$ cat src/rtl/branch_pkg.sv
// Shared encodings for the branch predict unit.
// Branch ops, 2-bit counter states, FSM states.
package branch_pkg;

  typedef enum logic [2:0] {
    OP_BEQ  = 3'b000,
    OP_BNE  = 3'b001,
    OP_JAL  = 3'b010,
    OP_UND  = 3'b011,
    OP_BLT  = 3'b100,
    OP_BGE  = 3'b101,
    OP_BLTU = 3'b110,
    OP_BGEU = 3'b111
  } br_op_e;

  localparam logic [1:0] CNT_SNT = 2'b00;
  localparam logic [1:0] CNT_WNT = 2'b01;
  localparam logic [1:0] CNT_WT  = 2'b10;
  localparam logic [1:0] CNT_ST  = 2'b11;

  typedef enum logic {
    ST_IDLE  = 1'b0,
    ST_CLEAR = 1'b1
  } bpu_state_e;

  function automatic logic is_cond(
    input logic [2:0] op
  );
    return (op != OP_JAL) && (op != OP_UND);
  endfunction

  function automatic logic [1:0] cnt_next(
    input logic [1:0] c,
    input logic       t
  );
    logic [1:0] n;
    n = c;
    if (t && c != CNT_ST)
      n = c + 2'b01;
    else if (!t && c != CNT_SNT)
      n = c - 2'b01;
    return n;
  endfunction

endpackage

$ cat src/rtl/branch_compare.sv
// Branch condition evaluator (combinational).
// Ports: i_op, i_a, i_b in; o_res out.
module branch_compare
  import branch_pkg::*;
#(
  parameter int DATA_WIDTH = 32
) (
  input  logic [2:0]            i_op,
  input  logic [DATA_WIDTH-1:0] i_a,
  input  logic [DATA_WIDTH-1:0] i_b,
  output logic                  o_res
);

  logic w_eq;
  logic w_lt;
  logic w_ltu;

  assign w_eq  = (i_a == i_b);
  assign w_lt  = ($signed(i_a) < $signed(i_b));
  assign w_ltu = (i_a < i_b);

  always_comb begin
    o_res = 1'b0;
    unique case (1'b1)
      (i_op == OP_BEQ):  o_res = w_eq;
      (i_op == OP_BNE):  o_res = ~w_eq;
      (i_op == OP_JAL):  o_res = 1'b1;
      (i_op == OP_UND):  o_res = 1'b0;
      (i_op == OP_BLT):  o_res = w_lt;
      (i_op == OP_BGE):  o_res = ~w_lt;
      (i_op == OP_BLTU): o_res = w_ltu;
      (i_op == OP_BGEU): o_res = ~w_ltu;
      default:           o_res = 1'b0;
    endcase
  end

endmodule

$ cat src/rtl/branch_predict_unit.sv
// Bimodal predictor, resolver, stats, flush sweep.
// Ports: fetch pc/pred, resolve req/result, flush, ready, counters.
module branch_predict_unit
  import branch_pkg::*;
#(
  parameter int DATA_WIDTH  = 32,
  parameter int BHT_ENTRIES = 64,
  parameter int CNT_WIDTH   = 16
) (
  input  logic                  i_clk,
  input  logic                  i_rst,
  input  logic [DATA_WIDTH-1:0] i_fetch_pc,
  output logic                  o_pred_taken,
  input  logic                  i_valid,
  input  logic                  i_branch,
  input  logic [2:0]            i_branch_op,
  input  logic [DATA_WIDTH-1:0] i_a,
  input  logic [DATA_WIDTH-1:0] i_b,
  input  logic [DATA_WIDTH-1:0] i_ex_pc,
  input  logic                  i_pred_taken,
  input  logic                  i_flush,
  output logic                  o_valid,
  output logic                  o_take,
  output logic                  o_mispredict,
  output logic                  o_ready,
  output logic [CNT_WIDTH-1:0]  o_branch_cnt,
  output logic [CNT_WIDTH-1:0]  o_mispred_cnt
);

  localparam int IDX_W = $clog2(BHT_ENTRIES);
  localparam logic [IDX_W-1:0] LAST_IDX =
    IDX_W'(BHT_ENTRIES - 1);

  logic [1:0]       r_bht [BHT_ENTRIES];
  bpu_state_e       r_state;
  bpu_state_e       w_state_nxt;
  logic [IDX_W-1:0] r_sweep;
  logic [IDX_W-1:0] w_sweep_nxt;
  logic             w_clr_en;

  logic [IDX_W-1:0] w_fidx;
  logic [IDX_W-1:0] w_eidx;
  logic             w_cmp;
  logic             w_take;
  logic             w_mis;
  logic             w_qual;
  logic             w_ready;
  logic             w_upd;
  logic             w_unused;

  logic                 r_valid;
  logic                 r_take;
  logic                 r_mis;
  logic [CNT_WIDTH-1:0] r_bcnt;
  logic [CNT_WIDTH-1:0] r_mcnt;

  assign w_unused = ^{i_fetch_pc, i_ex_pc};

  assign w_fidx = i_fetch_pc[IDX_W+1:2];
  assign w_eidx = i_ex_pc[IDX_W+1:2];

  assign o_pred_taken = r_bht[w_fidx][1];

  branch_compare #(
    .DATA_WIDTH(DATA_WIDTH)
  ) u_cmp (
    .i_op (i_branch_op),
    .i_a  (i_a),
    .i_b  (i_b),
    .o_res(w_cmp)
  );

  assign w_take  = i_branch & w_cmp;
  assign w_mis   = w_take ^ i_pred_taken;
  assign w_qual  = i_valid & i_branch
                 & is_cond(i_branch_op);
  assign w_ready = (r_state == ST_IDLE);
  // A flush in the same cycle wins over the update.
  assign w_upd   = w_qual & w_ready & ~i_flush;

  always_comb begin
    w_state_nxt = r_state;
    w_sweep_nxt = r_sweep;
    w_clr_en    = 1'b0;
    unique case (r_state)
      ST_IDLE: begin
        if (i_flush) begin
          w_state_nxt = ST_CLEAR;
          w_sweep_nxt = '0;
        end
      end
      ST_CLEAR: begin
        w_clr_en    = 1'b1;
        w_sweep_nxt = r_sweep + 1'b1;
        if (r_sweep == LAST_IDX)
          w_state_nxt = ST_IDLE;
      end
      default: w_state_nxt = ST_IDLE;
    endcase
  end

  always_ff @(posedge i_clk) begin
    if (i_rst) begin
      r_state <= ST_IDLE;
      r_sweep <= '0;
    end else begin
      r_state <= w_state_nxt;
      r_sweep <= w_sweep_nxt;
    end
  end

  always_ff @(posedge i_clk) begin
    if (i_rst) begin
      for (int i = 0; i < BHT_ENTRIES; i++)
        r_bht[i] <= CNT_WNT;
    end else if (w_clr_en) begin
      r_bht[r_sweep] <= CNT_WNT;
    end else if (w_upd) begin
      r_bht[w_eidx] <= cnt_next(r_bht[w_eidx], w_take);
    end
  end

  always_ff @(posedge i_clk) begin
    if (i_rst) begin
      r_valid <= 1'b0;
      r_take  <= 1'b0;
      r_mis   <= 1'b0;
    end else begin
      r_valid <= i_valid;
      r_take  <= i_valid & w_take;
      r_mis   <= i_valid & w_mis;
    end
  end

  always_ff @(posedge i_clk) begin
    if (i_rst) begin
      r_bcnt <= '0;
      r_mcnt <= '0;
    end else begin
      if (w_qual && !(&r_bcnt))
        r_bcnt <= r_bcnt + 1'b1;
      if (w_qual && w_mis && !(&r_mcnt))
        r_mcnt <= r_mcnt + 1'b1;
    end
  end

  assign o_valid       = r_valid;
  assign o_take        = r_take;
  assign o_mispredict  = r_mis;
  assign o_ready       = w_ready;
  assign o_branch_cnt  = r_bcnt;
  assign o_mispred_cnt = r_mcnt;

endmodule

$ cat config.mk
export PLATFORM = ihp-sg13g2
export DESIGN_NAME = branch_predict_unit
export DESIGN_NICKNAME = d
export VERILOG_FILES = /design/src/rtl/branch_pkg.sv /design/src/rtl/branch_compare.sv /design/src/rtl/branch_predict_unit.sv
export SDC_FILE = /design/constraint.sdc
export NUM_CORES = 1
export LEC_CHECK = 0
export ABC_AREA = 1
export BUFFER_PORTS_ARGS = -buffer_cell sg13g2_buf_2
export CORE_UTILIZATION = 59
export CTS_CLUSTER_SIZE = 7
export DETAILED_ROUTE_END_ITERATION = 8
export PLACE_DENSITY = 0.83
export SYNTH_ARGS = -nofsm -noshare
export SYNTH_HDL_FRONTEND = slang
export SYNTH_SLANG_ARGS = --single-unit
export TNS_END_PERCENT = 100
$ cat constraint.sdc
create_clock -name i_clk -period 2.5 [get_ports i_clk]
set_input_delay 0.75 -clock i_clk [delete_from_list [all_inputs] [get_ports i_clk]]
set_output_delay 0.75 -clock i_clk [all_outputs]
set_load 0.02 [all_outputs]
Word-level counts from Yosys, hierarchy flattened
Memories as Yosys holds them, arrays and structs flattened. Cells that the tools add are included.

Memories: 1. Memory bits (writable): 128. Bits in read-only memories: 0. Bits in latches: 0. Flip-flop bits (word level): 42.

Memories: r_bht (words 64, width 2, read ports 2, clocked after Yosys merged registers in 0, wr ports 64, line branch_predict_unit.sv:34) `logic [1:0] r_bht [BHT_ENTRIES];`.

Multiplexer cells: 27. Add/sub/neg operators: 5. $lt $le $gt $ge: 2. Shift-type cells: 0. Reductions and logical operators: 15. Eq/ne operators: 12. Divide/modulo/power cells: 0. Bitwise gates (word level): 13. $mul: 0.

Operator list (count): < comparator 32 bit (2); adder 16 x 1 -> 16 bit (second input constant) (2); == test 32 bit (1); AND reduction 16 bit (2); two-way mux 6 bit (3); two-way mux 1 bit (14); two-way mux 2 bit (7); == test 3 bit (second input constant) (4); case mux 6 bit (2 select lines) (1); AND 1 bit (7); case mux 1 bit (7 select lines) (1); adder 6 x 1 -> 6 bit (second input constant) (1); == test 6 bit (second input constant) (1); logical AND 1 bit (6); inequality test 3 x 2 -> 1 bit (second input constant) (2); NOT 1 bit (5); inequality test 2 bit (second input constant) (2); OR reduction 2 bit (2); == test 3 x 1 -> 1 bit (second input constant) (1); == test 3 x 2 -> 1 bit (second input constant) (1); zero test 1 bit (3); zero test 3 bit (1); adder 2 x 1 -> 2 bit (second input constant) (1); case mux 1 bit (2 select lines) (1); other kinds (3) (3).

Longest topological paths before layout
Gate-level depths: netlist of run 1.

Word-level depth: 12. Mapped depth: 25.

Modules after synthesis
A second synthesis of run 1 with hierarchy kept.

Cell total of the unflattened synthesis: 1705. Area total of the unflattened synthesis: 20935.5 µm².

By module, submodules not included: branch_predict_unit (instances 1, area each 19039.7 µm², seq. area each 8328.1 µm², cells each 1468); branch_compare (instances 1, area each 1895.8 µm², seq. area each 0.0 µm², cells each 237).

Worst setup path after synthesis of run 1
Ideal clock, no wire load.

Kind: input port to output port. Start point: input i_fetch_pc[4]. End point: output o_pred_taken. Required time: 1.750 ns. Arrival time: 1.598 ns. Setup slack: 0.152 ns. Stages: 10. Buffers on the path: 2. Cell sequence: buf_1 > buf_1 > a21oi_1 > o21ai_1 > nand3_1 > o21ai_1 > nand2_1 > nand3_1 > o21ai_1 > o21ai_1.

Word-level cells in the longest chain between the ends: 1.

RTL lines: start: declaration (line branch_predict_unit.sv:12) `input logic [DATA_WIDTH-1:0] i_fetch_pc,`; memory read (64 x 2 bit); end: declaration (line branch_predict_unit.sv:13) `output logic o_pred_taken,`.

Every way passes these cells.

Worst setup path after layout of run 1
Same ends and word-level chain as after synthesis.

==> flow_metrics.py, run 1 <==
metrics = {
    "run_status": {
        "outcome": "finished with violations",
        "violations": "fanout limit",
    },
    "timing": {
        "setup_violations": 0,
        "fmax_ghz": 0.4085,
        "period_share": 0.9791,
        "worst_slew_pin_slew_ns": 0.3315,
        "drv_fanout": 1,
        "finalHoldViolCount": 0,
        "finalMaxSlewViolations": 0,
        "finalClockSkew_ns": 0.01189,
        "relSlewSlack": 0.8678,
        "min_period_ns": 2.448,
        "timing.setup.tns_ns": 0,
        "rsz0062_at_grt": "yes",
    },
    "place": {
        "dp.cells": 1965,
        "dpl.hpwl_mm": 36.11,
        "place_area_um2": 23360,
        "gp_congestion": 0.5325,
        "portBuffers": 121,
    },
    "synth": {
        "synth_largest_area_cell": "dfrbpq_1",
        "synthFlopType": "dfrbpq_1",
        "synth_common_cells": "inv_1 (279), nor2_1 (206), nand2_1 (194)",
        "ys_seq_elements": 170,
        "synthCells": 1584,
        "synth-seq-area-share": 0.4172,
        "synth_top_area_frac": 0.4172,
        "ys_types": 31,
        "netlist_top_cells_area": "dfrbpq_1 (42%), inv_1 (7.6%), nor2_1 (7.5%)",
        "avgSynthCellArea_um2": 12.61,
        "synth.most_common_cell": "inv_1",
        "netlist_area_um2": 19970,
        "yosys_warnings": 1,
    },
    "detailed_routing": {
        "wl_per_cell_um": 23.01,
        "num_vias": 11739,
        "wl_metal3_mm": 19.17,
        "highest_layer": "Metal5",
        "firstDrtPassIters": 5,
        "drc": 0,
        "routed-wl-metal4_mm": 3.839,
        "drtIter0Drc": 755,
        "avgViaCountPerCell": 5.794,
        "metal2_length_mm": 23.57,
        "postRouteAntennaNets": 0,
        "routed_wl_mm": 46.63,
    },
    "power_and_ir_drop": {
        "vdd_drop_max_uv": 6045,
        "power_uw": 7065,
        "p_per_area_nw_per_um2": 281.7,
        "p_leak_uw": 0.6730,
    },
    "floorplanning": {
        "die_w_um": 219.0,
        "ios": 174,
        "rows": 48,
        "die_h_um": 219.0,
        "die-area_um2": 47950,
        "coreArea_um2": 33270,
        "taps": 0,
        "start_util": 0.6002,
    },
    "setup_path": {
        "crit_chain": "buf_16, buf_16, buf_8, o21ai_1, a22oi_1, nand2_1, nand3_1, nand3_1, o21ai_1, o21ai_1, buf_2",
        "cp_top_family": "compound AO/OA/AOI/OAI gates",
        "setup.worst_path.class": "in2out",
        "critPathLaunchType": "input pin",
        "crit_top_cell": "o21ai_1",
        "max_stage_delay_ns": 0.14,
        "crit_required_ns": 1.75,
        "path_max_fanout": 5,
        "critPathBufInv": 4,
        "crit_arrival_ns": 1.70,
        "cp-end-kind": "output port",
        "slowest_stage": "o21ai_1",
    },
    "worst_hold_path": {
        "hp-class": "reg2reg",
    },
    "finish": {
        "fillers": 1542,
        "final_cells": 2026,
        "nets": 2155,
        "final_cell_area_um2": 25080,
        "antenna_cells": 0,
        "drive_above_1_share": 0.1594,
        "area_growth_pct": 25.60,
    },
    "grt": {
        "grt_first_pass_wirelength_mm": 73.56,
        "gr-total-overflow": 0,
        "antenna_found_initial": 0,
        "grt_pass1_vias": 11365,
        "grt_max_degree": 17,
        "track_usage": 0.1295,
    },
    "clock_network": {
        "cts_buffers": 49,
        "holdBufCountCts": 0,
        "clk_pin_slew_ns": 0.02,
        "clockRootBuffer": "buf_8",
        "cts_sinks": 170,
        "ctsLongestPathBuffers": 3,
        "clk_latency_ns": 0.38,
        "cts_tree": "built",
        "ctsHtreeMaxLevel": 5,
    },
    "job": {
        "maxCapViolCount": 0,
    },
}
stage by stage:
| stage | hold WS (ns) | worst slack, ns | utilization |
|---|---|---|---|
| after global routing | 0.3150 | -0.03819 | 0.7538 |
| after global placement | 0.2888 | -0.1203 | 0.7022 |
| after CTS | 0.3010 | 0.001252 | 0.7511 |
| after floorplan | 0.2746 | 0.1515 | - |
| final | 0.3006 | 0.05213 | 0.7538 |
| after detailed placement | 0.2930 | -0.1547 | 0.7022 |
final timing paths:
| path | start | depth (start not counted) | slack (ns) | to |
|---|---|---|---|---|
| min | r_bht[37][0] | 2 | 0.30 | r_bht[37][0] |
| min reg2reg | r_bht[37][0] | 2 | 0.30 | r_bht[37][0] |
| max | i_fetch_pc[4] | 11 | 0.05 | o_pred_taken |
| max reg2reg | o_mispred_cnt[0] | 20 | 0.30 | o_mispred_cnt[2] |
power breakdown:
part | switching [uW] | internal (uW)
Clock | 919 | 1910
Combinational | 404 | 263
Sequential | 10.4 | 3560
sequential cells by signal, indices dropped and copies added (netlist names):
signal,cells
r_bht,128
o_take,1
o_mispredict,1
r_state,1
r_sweep,6
o_mispred_cnt,16
o_valid,1
o_branch_cnt,16
worst reg2reg max path: cells and delay by family, from the launching register on:
family                 cells  stage delay [ns]
AO/OA/AOI/OAI              1             0.11
buffers and inverters      5             0.39
AND/OR/NAND/NOR           14             1.36
flip-flops                 1             0.23
cells by family after synthesis:
kind of cell,share of synthesized area
and+or+nand+nor,0.2793
AOI/OAI and AO/OA,0.1758
buffers and inverters,0.1172
DFF,0.4172
xor gates and xnor gates,0.01018
other,0.0003635
metal layers:
| metal | GRT usage | up-vias |
|---|---|---|
| Metal1 | - | 5980 |
| Metal2 | 0.3311 | 5159 |
| Metal3 | 0.1931 | 598 |
| Metal4 | 0.01002 | 2 |
| Metal5 | 0 | - |
repair_timing:
item	4_1_cts	5_1_grt
pin swaps	4	12
setup endpoints to repair	1	55
hold endpoints to repair	0	0
setup buffers	2	0
gates resized for setup	6	10
layout by cell type, fill, tap and decap left out, types with 3 or more instances in the layout:
master,count
nor2_2,12
buf_1,82
buf_8,63
tiehi,170
and2_1,11
nand2_2,28
inv_1,287
inv_2,6
a21oi_1,111
nor2_1,206
a21o_1,3
nand3b_1,4
buf_4,18
buf_2,158
nand4_1,5
nor2b_2,10
nor3_2,5
buf_16,18
a22oi_1,98
nor3_1,27
a21oi_2,3
xnor2_1,12
dfrbpq_1,170
nand2_1,194
nand2b_1,10
nand3_1,135
o21ai_1,147
nor2b_1,25
final cells by class:
cell class | instances | area [um^2] | area share
Sequential cell | 170 | 8328 | 0.3321
Clock inverter | 10 | 54.43 | 0.002170
Tie cell | 170 | 1234 | 0.04920
Timing Repair Buffer | 290 | 3088 | 0.1231
Inverter | 284 | 1562 | 0.06229
Multi-Input combinational cell | 1053 | 9308 | 0.3711
Clock buffer | 49 | 1504 | 0.05998
Note: power is estimated with default switching activity, not from simulation.
==> run 2, diff against run 1 <==
--- a/config.mk
+++ b/config.mk
@@ -6,7 +6,7 @@
 export NUM_CORES = 1
 export LEC_CHECK = 0
 export ABC_AREA = 1
-export BUFFER_PORTS_ARGS = -buffer_cell sg13g2_buf_2
+export BUFFER_PORTS_ARGS = -buffer_cell sg13g2_buf_1
 export CORE_UTILIZATION = 59
 export CTS_CLUSTER_SIZE = 7
 export DETAILED_ROUTE_END_ITERATION = 8
==> run 2 against run 1 <==
  * The run ends with fanout limit, setup timing unresolved
  * Design area rose by 0.22%
  * Sequential power barely moved
  * Maximum frequency fell by 3.1%
  * Clock power barely moved
  * Sequential cell count did not move
  * Worst setup slack got worse by 0.078 ns
  * First-iteration DRC count fell by 0.79%
  * Register-to-register slack improved by 0.02 ns
  * Routed wire length fell by 0.54%
  * Critical path depth rose by 1
  * Critical path type unchanged
==> flow_metrics.py, run 2 (synthesis results as in run 1) <==
metrics = {
    "finish": {
        "largest_register_ffs": 128,
        "final_cell_mix": "inv_1 (287), buf_1 (214), nor2_1 (205)",
        "multi_input_area_um2": 9304,
        "top_register": "r_bht",
        "final_cells": 2046,
        "final_cell_area_um2": 25130,
        "area_growth_pct": 25.88,
        "layout_commonest_cell": "inv_1",
        "regArea_um2": 8328,
        "fillers": 1534,
        "nets": 2175,
        "antenna_cells": 0,
        "drive_above_1_share": 0.1036,
    },
    "setup_path": {
        "slowest_stage": "buf_2",
        "worstSetupStartpoint": "i_fetch_pc[4]",
        "cp-end-kind": "output port",
        "max_stage_delay_ns": 0.14,
        "path_max_fanout": 8,
        "critPathLaunchType": "input pin",
        "crit_top_cell": "nand3_1",
        "crit_arrival_ns": 1.78,
        "setup.worst_path.class": "in2out",
        "crit_chain": "buf_16, buf_8, buf_2, buf_8, buf_1, o21ai_1, nand3_1, nand3_1, a21o_1, nand3_1, o21ai_1, buf_2",
        "crit_required_ns": 1.75,
        "r2r_start": "o_mispred_cnt[0]",
    },
    "timing": {
        "worst_slack_ns": -0.02551,
        "finalClockSkew_ns": 0.009431,
        "relSlewSlack": 0.9021,
        "min_period_ns": 2.526,
        "setup_violations": 1,
        "drv_fanout": 1,
        "rsz0062_at_grt": "yes",
        "finalHoldViolCount": 0,
        "worst_slew_pin_slew_ns": 0.2454,
        "period_share": 1.010,
        "fmax_ghz": 0.3960,
        "finalMaxSlewViolations": 0,
    },
    "place": {
        "dp.cells": 1987,
        "dpl.hpwl_mm": 35.93,
        "place_area_um2": 23390,
        "gp_congestion": 0.5246,
        "portBuffers": 121,
    },
    "detailed_routing": {
        "routed_wl_mm": 46.37,
        "drtIter0Drc": 749,
        "firstDrtPassIters": 5,
        "postRouteAntennaNets": 0,
        "num_vias": 11778,
        "wl_per_cell_um": 22.67,
        "drc": 0,
        "avgViaCountPerCell": 5.757,
    },
    "floorplanning": {
        "die_h_um": 219.0,
        "taps": 0,
        "ios": 174,
        "die_w_um": 219.0,
        "coreArea_um2": 33270,
        "start_util": 0.6002,
        "rows": 48,
        "die-area_um2": 47950,
    },
    "worst_hold_path": {
        "hp-class": "reg2reg",
        "worstHoldStart": "r_bht[21][0]",
    },
    "power_and_ir_drop": {
        "p_per_area_nw_per_um2": 280.5,
        "swShare": 0.1867,
        "switchingPower_uw": 1316,
        "comb_power_share": 0.095,
        "vdd_drop_max_uv": 17990,
        "p_leak_uw": 0.6637,
        "p_clk_frac": 0.398,
        "p_int_uw": 5733,
        "p_seq_frac": 0.506,
    },
    "grt": {
        "gr-total-overflow": 0,
        "grt_max_degree": 17,
        "track_usage": 0.1277,
        "grt_pass1_vias": 11364,
        "antenna_found_initial": 0,
        "grt_first_pass_wirelength_mm": 72.59,
    },
    "run_status": {
        "violations": "fanout limit, setup timing",
        "outcome": "finished with violations",
    },
    "job": {
        "maxCapViolCount": 0,
    },
    "clock_network": {
        "cts_tree": "built",
        "cts_sinks": 170,
        "holdBufCountCts": 0,
        "cts_buffers": 49,
        "post-cts-setup-buffers": 0,
        "ctsHtreeMaxLevel": 5,
        "clk_latency_ns": 0.38,
        "clockRootBuffer": "buf_8",
        "ctsLongestPathBuffers": 3,
        "clk_pin_slew_ns": 0.02,
    },
}
## run 2: layout make-up
class / instances / area share
clock buffers: 49 / 0.05984
clock inverters: 10 / 0.002166
inverters: 284 / 0.06201
multi-input cells: 1053 / 0.3702
flip-flops and latches: 170 / 0.3313
tie cells: 170 / 0.04909
repair buffers: 310 / 0.1254
## run 2: critical path: cells and delay by family
kind,cells,cell delay (ns)
AND/OR/NAND/NOR,3,0.21
AO/OA/AOI/OAI,3,0.29
buffers and inverters,6,0.51
## run 2: path summary, 6_finish.rpt
check	endpoint	slack, ns	cells past startpoint
max	o_pred_taken	-0.03	12
min	r_bht[21][0]	0.30	2
max reg2reg	o_mispred_cnt[8]	0.32	20
min reg2reg	r_bht[21][0]	0.30	2
## run 2: routing by layer
metal,up-vias,GRT usage,routed length [um]
Metal3,555,0.1953,19250
Metal2,5183,0.3234,23450
Metal1,6021,-,-
Metal4,19,0.006622,3496
Metal5,-,0,174
## run 2: power groups by stage
stage | clock network (uW) | registers, uW | logic, uW
after floorplan | 0 | 3600 | 384
after global placement | 0 | 3600 | 616
after detailed placement | 0 | 3600 | 634
after CTS | 2820 | 3570 | 649
after global routing | 2940 | 3570 | 736
final | 2810 | 3570 | 673
## run 2: through the flow
step / power (uW) / TNS [ns] / util / worst slack (ns) / hold slack [ns]
final: 7050 / -0.02551 / 0.7555 / -0.02551 / 0.3017
after global routing: 7243 / -0.09472 / 0.7555 / -0.09472 / 0.3143
after CTS: 7042 / 0 / 0.7526 / 0.009272 / 0.2999
after detailed placement: 4232 / -14.82 / 0.7029 / -0.2352 / 0.2901
after global placement: 4212 / -8.561 / 0.7027 / -0.1451 / 0.2882
after floorplan: 3988 / 0 / - / 0.1515 / 0.2746
## run 2: what timing repair did
item                                    4_1_cts  5_1_grt
pin swaps                                     8       11
resized for setup                            17        9
endpoints found under the setup margin        1       31
==> run 3, diff against run 2 <==
--- a/config.mk
+++ b/config.mk
@@ -7,9 +7,11 @@
 export LEC_CHECK = 0
 export ABC_AREA = 1
 export BUFFER_PORTS_ARGS = -buffer_cell sg13g2_buf_1
+export CORE_ASPECT_RATIO = 1.75
 export CORE_UTILIZATION = 59
 export CTS_CLUSTER_SIZE = 7
 export DETAILED_ROUTE_END_ITERATION = 8
+export GPL_TIMING_DRIVEN = 0
 export PLACE_DENSITY = 0.83
 export SYNTH_ARGS = -nofsm -noshare
 export SYNTH_HDL_FRONTEND = slang
==> run 3 against run 2 <==
  * The run still ends with fanout limit, setup timing unresolved
  * First-iteration DRC count is 70% higher
  * Clock skew up 0.0053 ns
  * Maximum frequency is 4.1% lower
  * Utilization shrank 0.36 points
  * Combinational power rose by 10%
  * Non-clock buffer count is 33 lower
  * Sequential cell count did not move
  * Largest cell class unchanged
  * Sequential share of layout area fell by 0.13 points
==> flow_metrics.py, run 3 (synthesis results as in run 1) <==
metrics = {
    "timing": {
        "finalHoldViolCount": 0,
        "setup_violations": 6,
        "drv_fanout": 1,
        "rsz0062_at_grt": "yes",
        "finalClockSkew_ns": 0.01477,
        "relSlewSlack": 0.8579,
        "worst_slew_pin_slew_ns": 0.3564,
        "period_share": 1.054,
        "finalMaxSlewViolations": 0,
        "worst_slack_ns": -0.1347,
        "timing.setup.tns_ns": -0.1846,
        "holdWs_ns": 0.2979,
        "fmax_ghz": 0.3795,
        "min_period_ns": 2.635,
    },
    "detailed_routing": {
        "wl_per_cell_um": 27.67,
        "routed_wl_mm": 55.69,
        "drtIter0Drc": 1275,
        "num_vias": 12571,
        "avgViaCountPerCell": 6.245,
        "postRouteAntennaNets": 0,
        "firstDrtPassIters": 5,
        "drc": 0,
    },
    "setup_path": {
        "setup.worst_path.class": "in2out",
        "path_max_fanout": 8,
        "cp-end-kind": "output port",
        "critPathLaunchType": "input pin",
        "crit_required_ns": 1.75,
        "crit_arrival_ns": 1.88,
    },
    "power_and_ir_drop": {
        "p_int_uw": 5747,
        "vdd_drop_max_uv": 7370,
        "p_per_area_nw_per_um2": 283.3,
        "p_seq_frac": 0.499,
        "p_leak_uw": 0.6828,
        "p_clk_frac": 0.397,
        "switchingPower_uw": 1401,
        "comb_power_share": 0.104,
        "swShare": 0.1960,
    },
    "clock_network": {
        "cts_sinks": 170,
        "ctsHtreeMaxLevel": 5,
        "ctsLongestPathBuffers": 3,
        "clk_pin_slew_ns": 0.03,
        "cts_buffers": 49,
        "clk_latency_ns": 0.38,
        "cts_tree": "built",
        "clockRootBuffer": "buf_8",
    },
    "finish": {
        "drive_above_1_share": 0.1252,
        "final_cell_mix": "inv_1 (275), nor2_1 (203), nand2_1 (190)",
        "regArea_um2": 8328,
        "area_growth_pct": 26.37,
        "layout_commonest_cell": "inv_1",
        "multi_input_area_um2": 9380,
        "antenna_cells": 0,
        "final_cells": 2013,
        "largest_register_ffs": 128,
        "nets": 2142,
        "final_cell_area_um2": 25230,
        "fillers": 1556,
        "top_register": "r_bht",
    },
    "grt": {
        "track_usage": 0.1518,
        "gr-total-overflow": 0,
        "grt_first_pass_wirelength_mm": 81.83,
        "grt_max_degree": 17,
        "grt_pass1_vias": 11313,
        "antenna_found_initial": 0,
    },
    "floorplanning": {
        "taps": 0,
        "coreArea_um2": 33560,
        "rows": 64,
        "start_util": 0.5950,
        "die-area_um2": 48450,
        "ios": 174,
        "die_h_um": 278.4,
        "die_w_um": 174.1,
    },
    "place": {
        "dp.cells": 1937,
        "place_area_um2": 22530,
        "portBuffers": 113,
        "gp_congestion": 0.5511,
        "dpl.hpwl_mm": 41.99,
    },
    "worst_hold_path": {
        "hp-class": "reg2reg",
    },
    "job": {
        "maxCapViolCount": 0,
    },
    "run_status": {
        "outcome": "finished with violations",
        "violations": "fanout limit, setup timing",
    },
}
## run 3: cell count changes in the layout (fill, tap and decap cells not counted), sizes merged
cell,previous run,this run
buf,359,326
## run 3: repair_timing
| item | CTS | global route |
|---|---|---|
| setup buffers | 5 | 12 |
| hold buffers | 0 | 0 |
| pin swaps | 14 | 27 |
| setup endpoints to repair | 143 | 138 |
| resized for setup | 134 | 55 |
## run 3: metrics by stage
stage / power (uW) / setup slack (ns) / util
floorplan: 3988 / 0.1515 / -
global placement: 4161 / -0.3693 / 0.6560
detailed placement: 4214 / -1.199 / 0.6713
CTS: 7088 / -0.04404 / 0.7400
global route: 7328 / -0.2196 / 0.7519
finish: 7149 / -0.1347 / 0.7519
## run 3: layout make-up
type                            instances  share of cell area
Timing Repair Buffer                  201             0.08384
Clock inverter                         10            0.002157
Tie cell                              170             0.04890
Clock buffer                           49             0.05961
Inverter                              284             0.06306
Sequential cell                       170              0.3300
Multi-Input combinational cell       1053              0.3718
Buffer                                 76             0.04063
## run 3: metal layers
layer / share of wire / wire length [um] / vias to the layer above / GRT usage
Metal5: 0.0079 / 438 / - / 0.00007246
Metal4: 0.20 / 11240 / 69 / 0.05169
Metal1: - / - / 5948 / -
Metal3: 0.34 / 19190 / 1138 / 0.1867
Metal2: 0.45 / 24820 / 5416 / 0.4028
## run 3: final timing paths
kind | from | endpoint | slack (ns) | cells after the start
max | i_fetch_pc[2] | o_pred_taken | -0.13 | 12
min | o_branch_cnt[3] | o_branch_cnt[3] | 0.30 | 2
max reg2reg | o_mispred_cnt[0] | o_mispred_cnt[12] | 0.30 | 20
min reg2reg | o_branch_cnt[3] | o_branch_cnt[3] | 0.30 | 2
## run 3: critical path: stages
cell and delay (ns):
buf_8 0.06, inv_2 0.04, buf_8 0.08, buf_16 0.08, a21oi_2 0.05, a22oi_1 0.07, o21ai_1 0.13, nand2_1 0.08
nand3_1 0.06, o21ai_1 0.12, o21ai_1 0.19, buf_2 0.15
## run 3: power by group through the flow
stage	Combinational (uW)	Clock, uW	Sequential, uW
final	743	2840	3570
after global routing	797	2960	3570
after CTS	682	2840	3570
after detailed placement	617	0	3600
after global placement	565	0	3600
after floorplan	384	0	3600
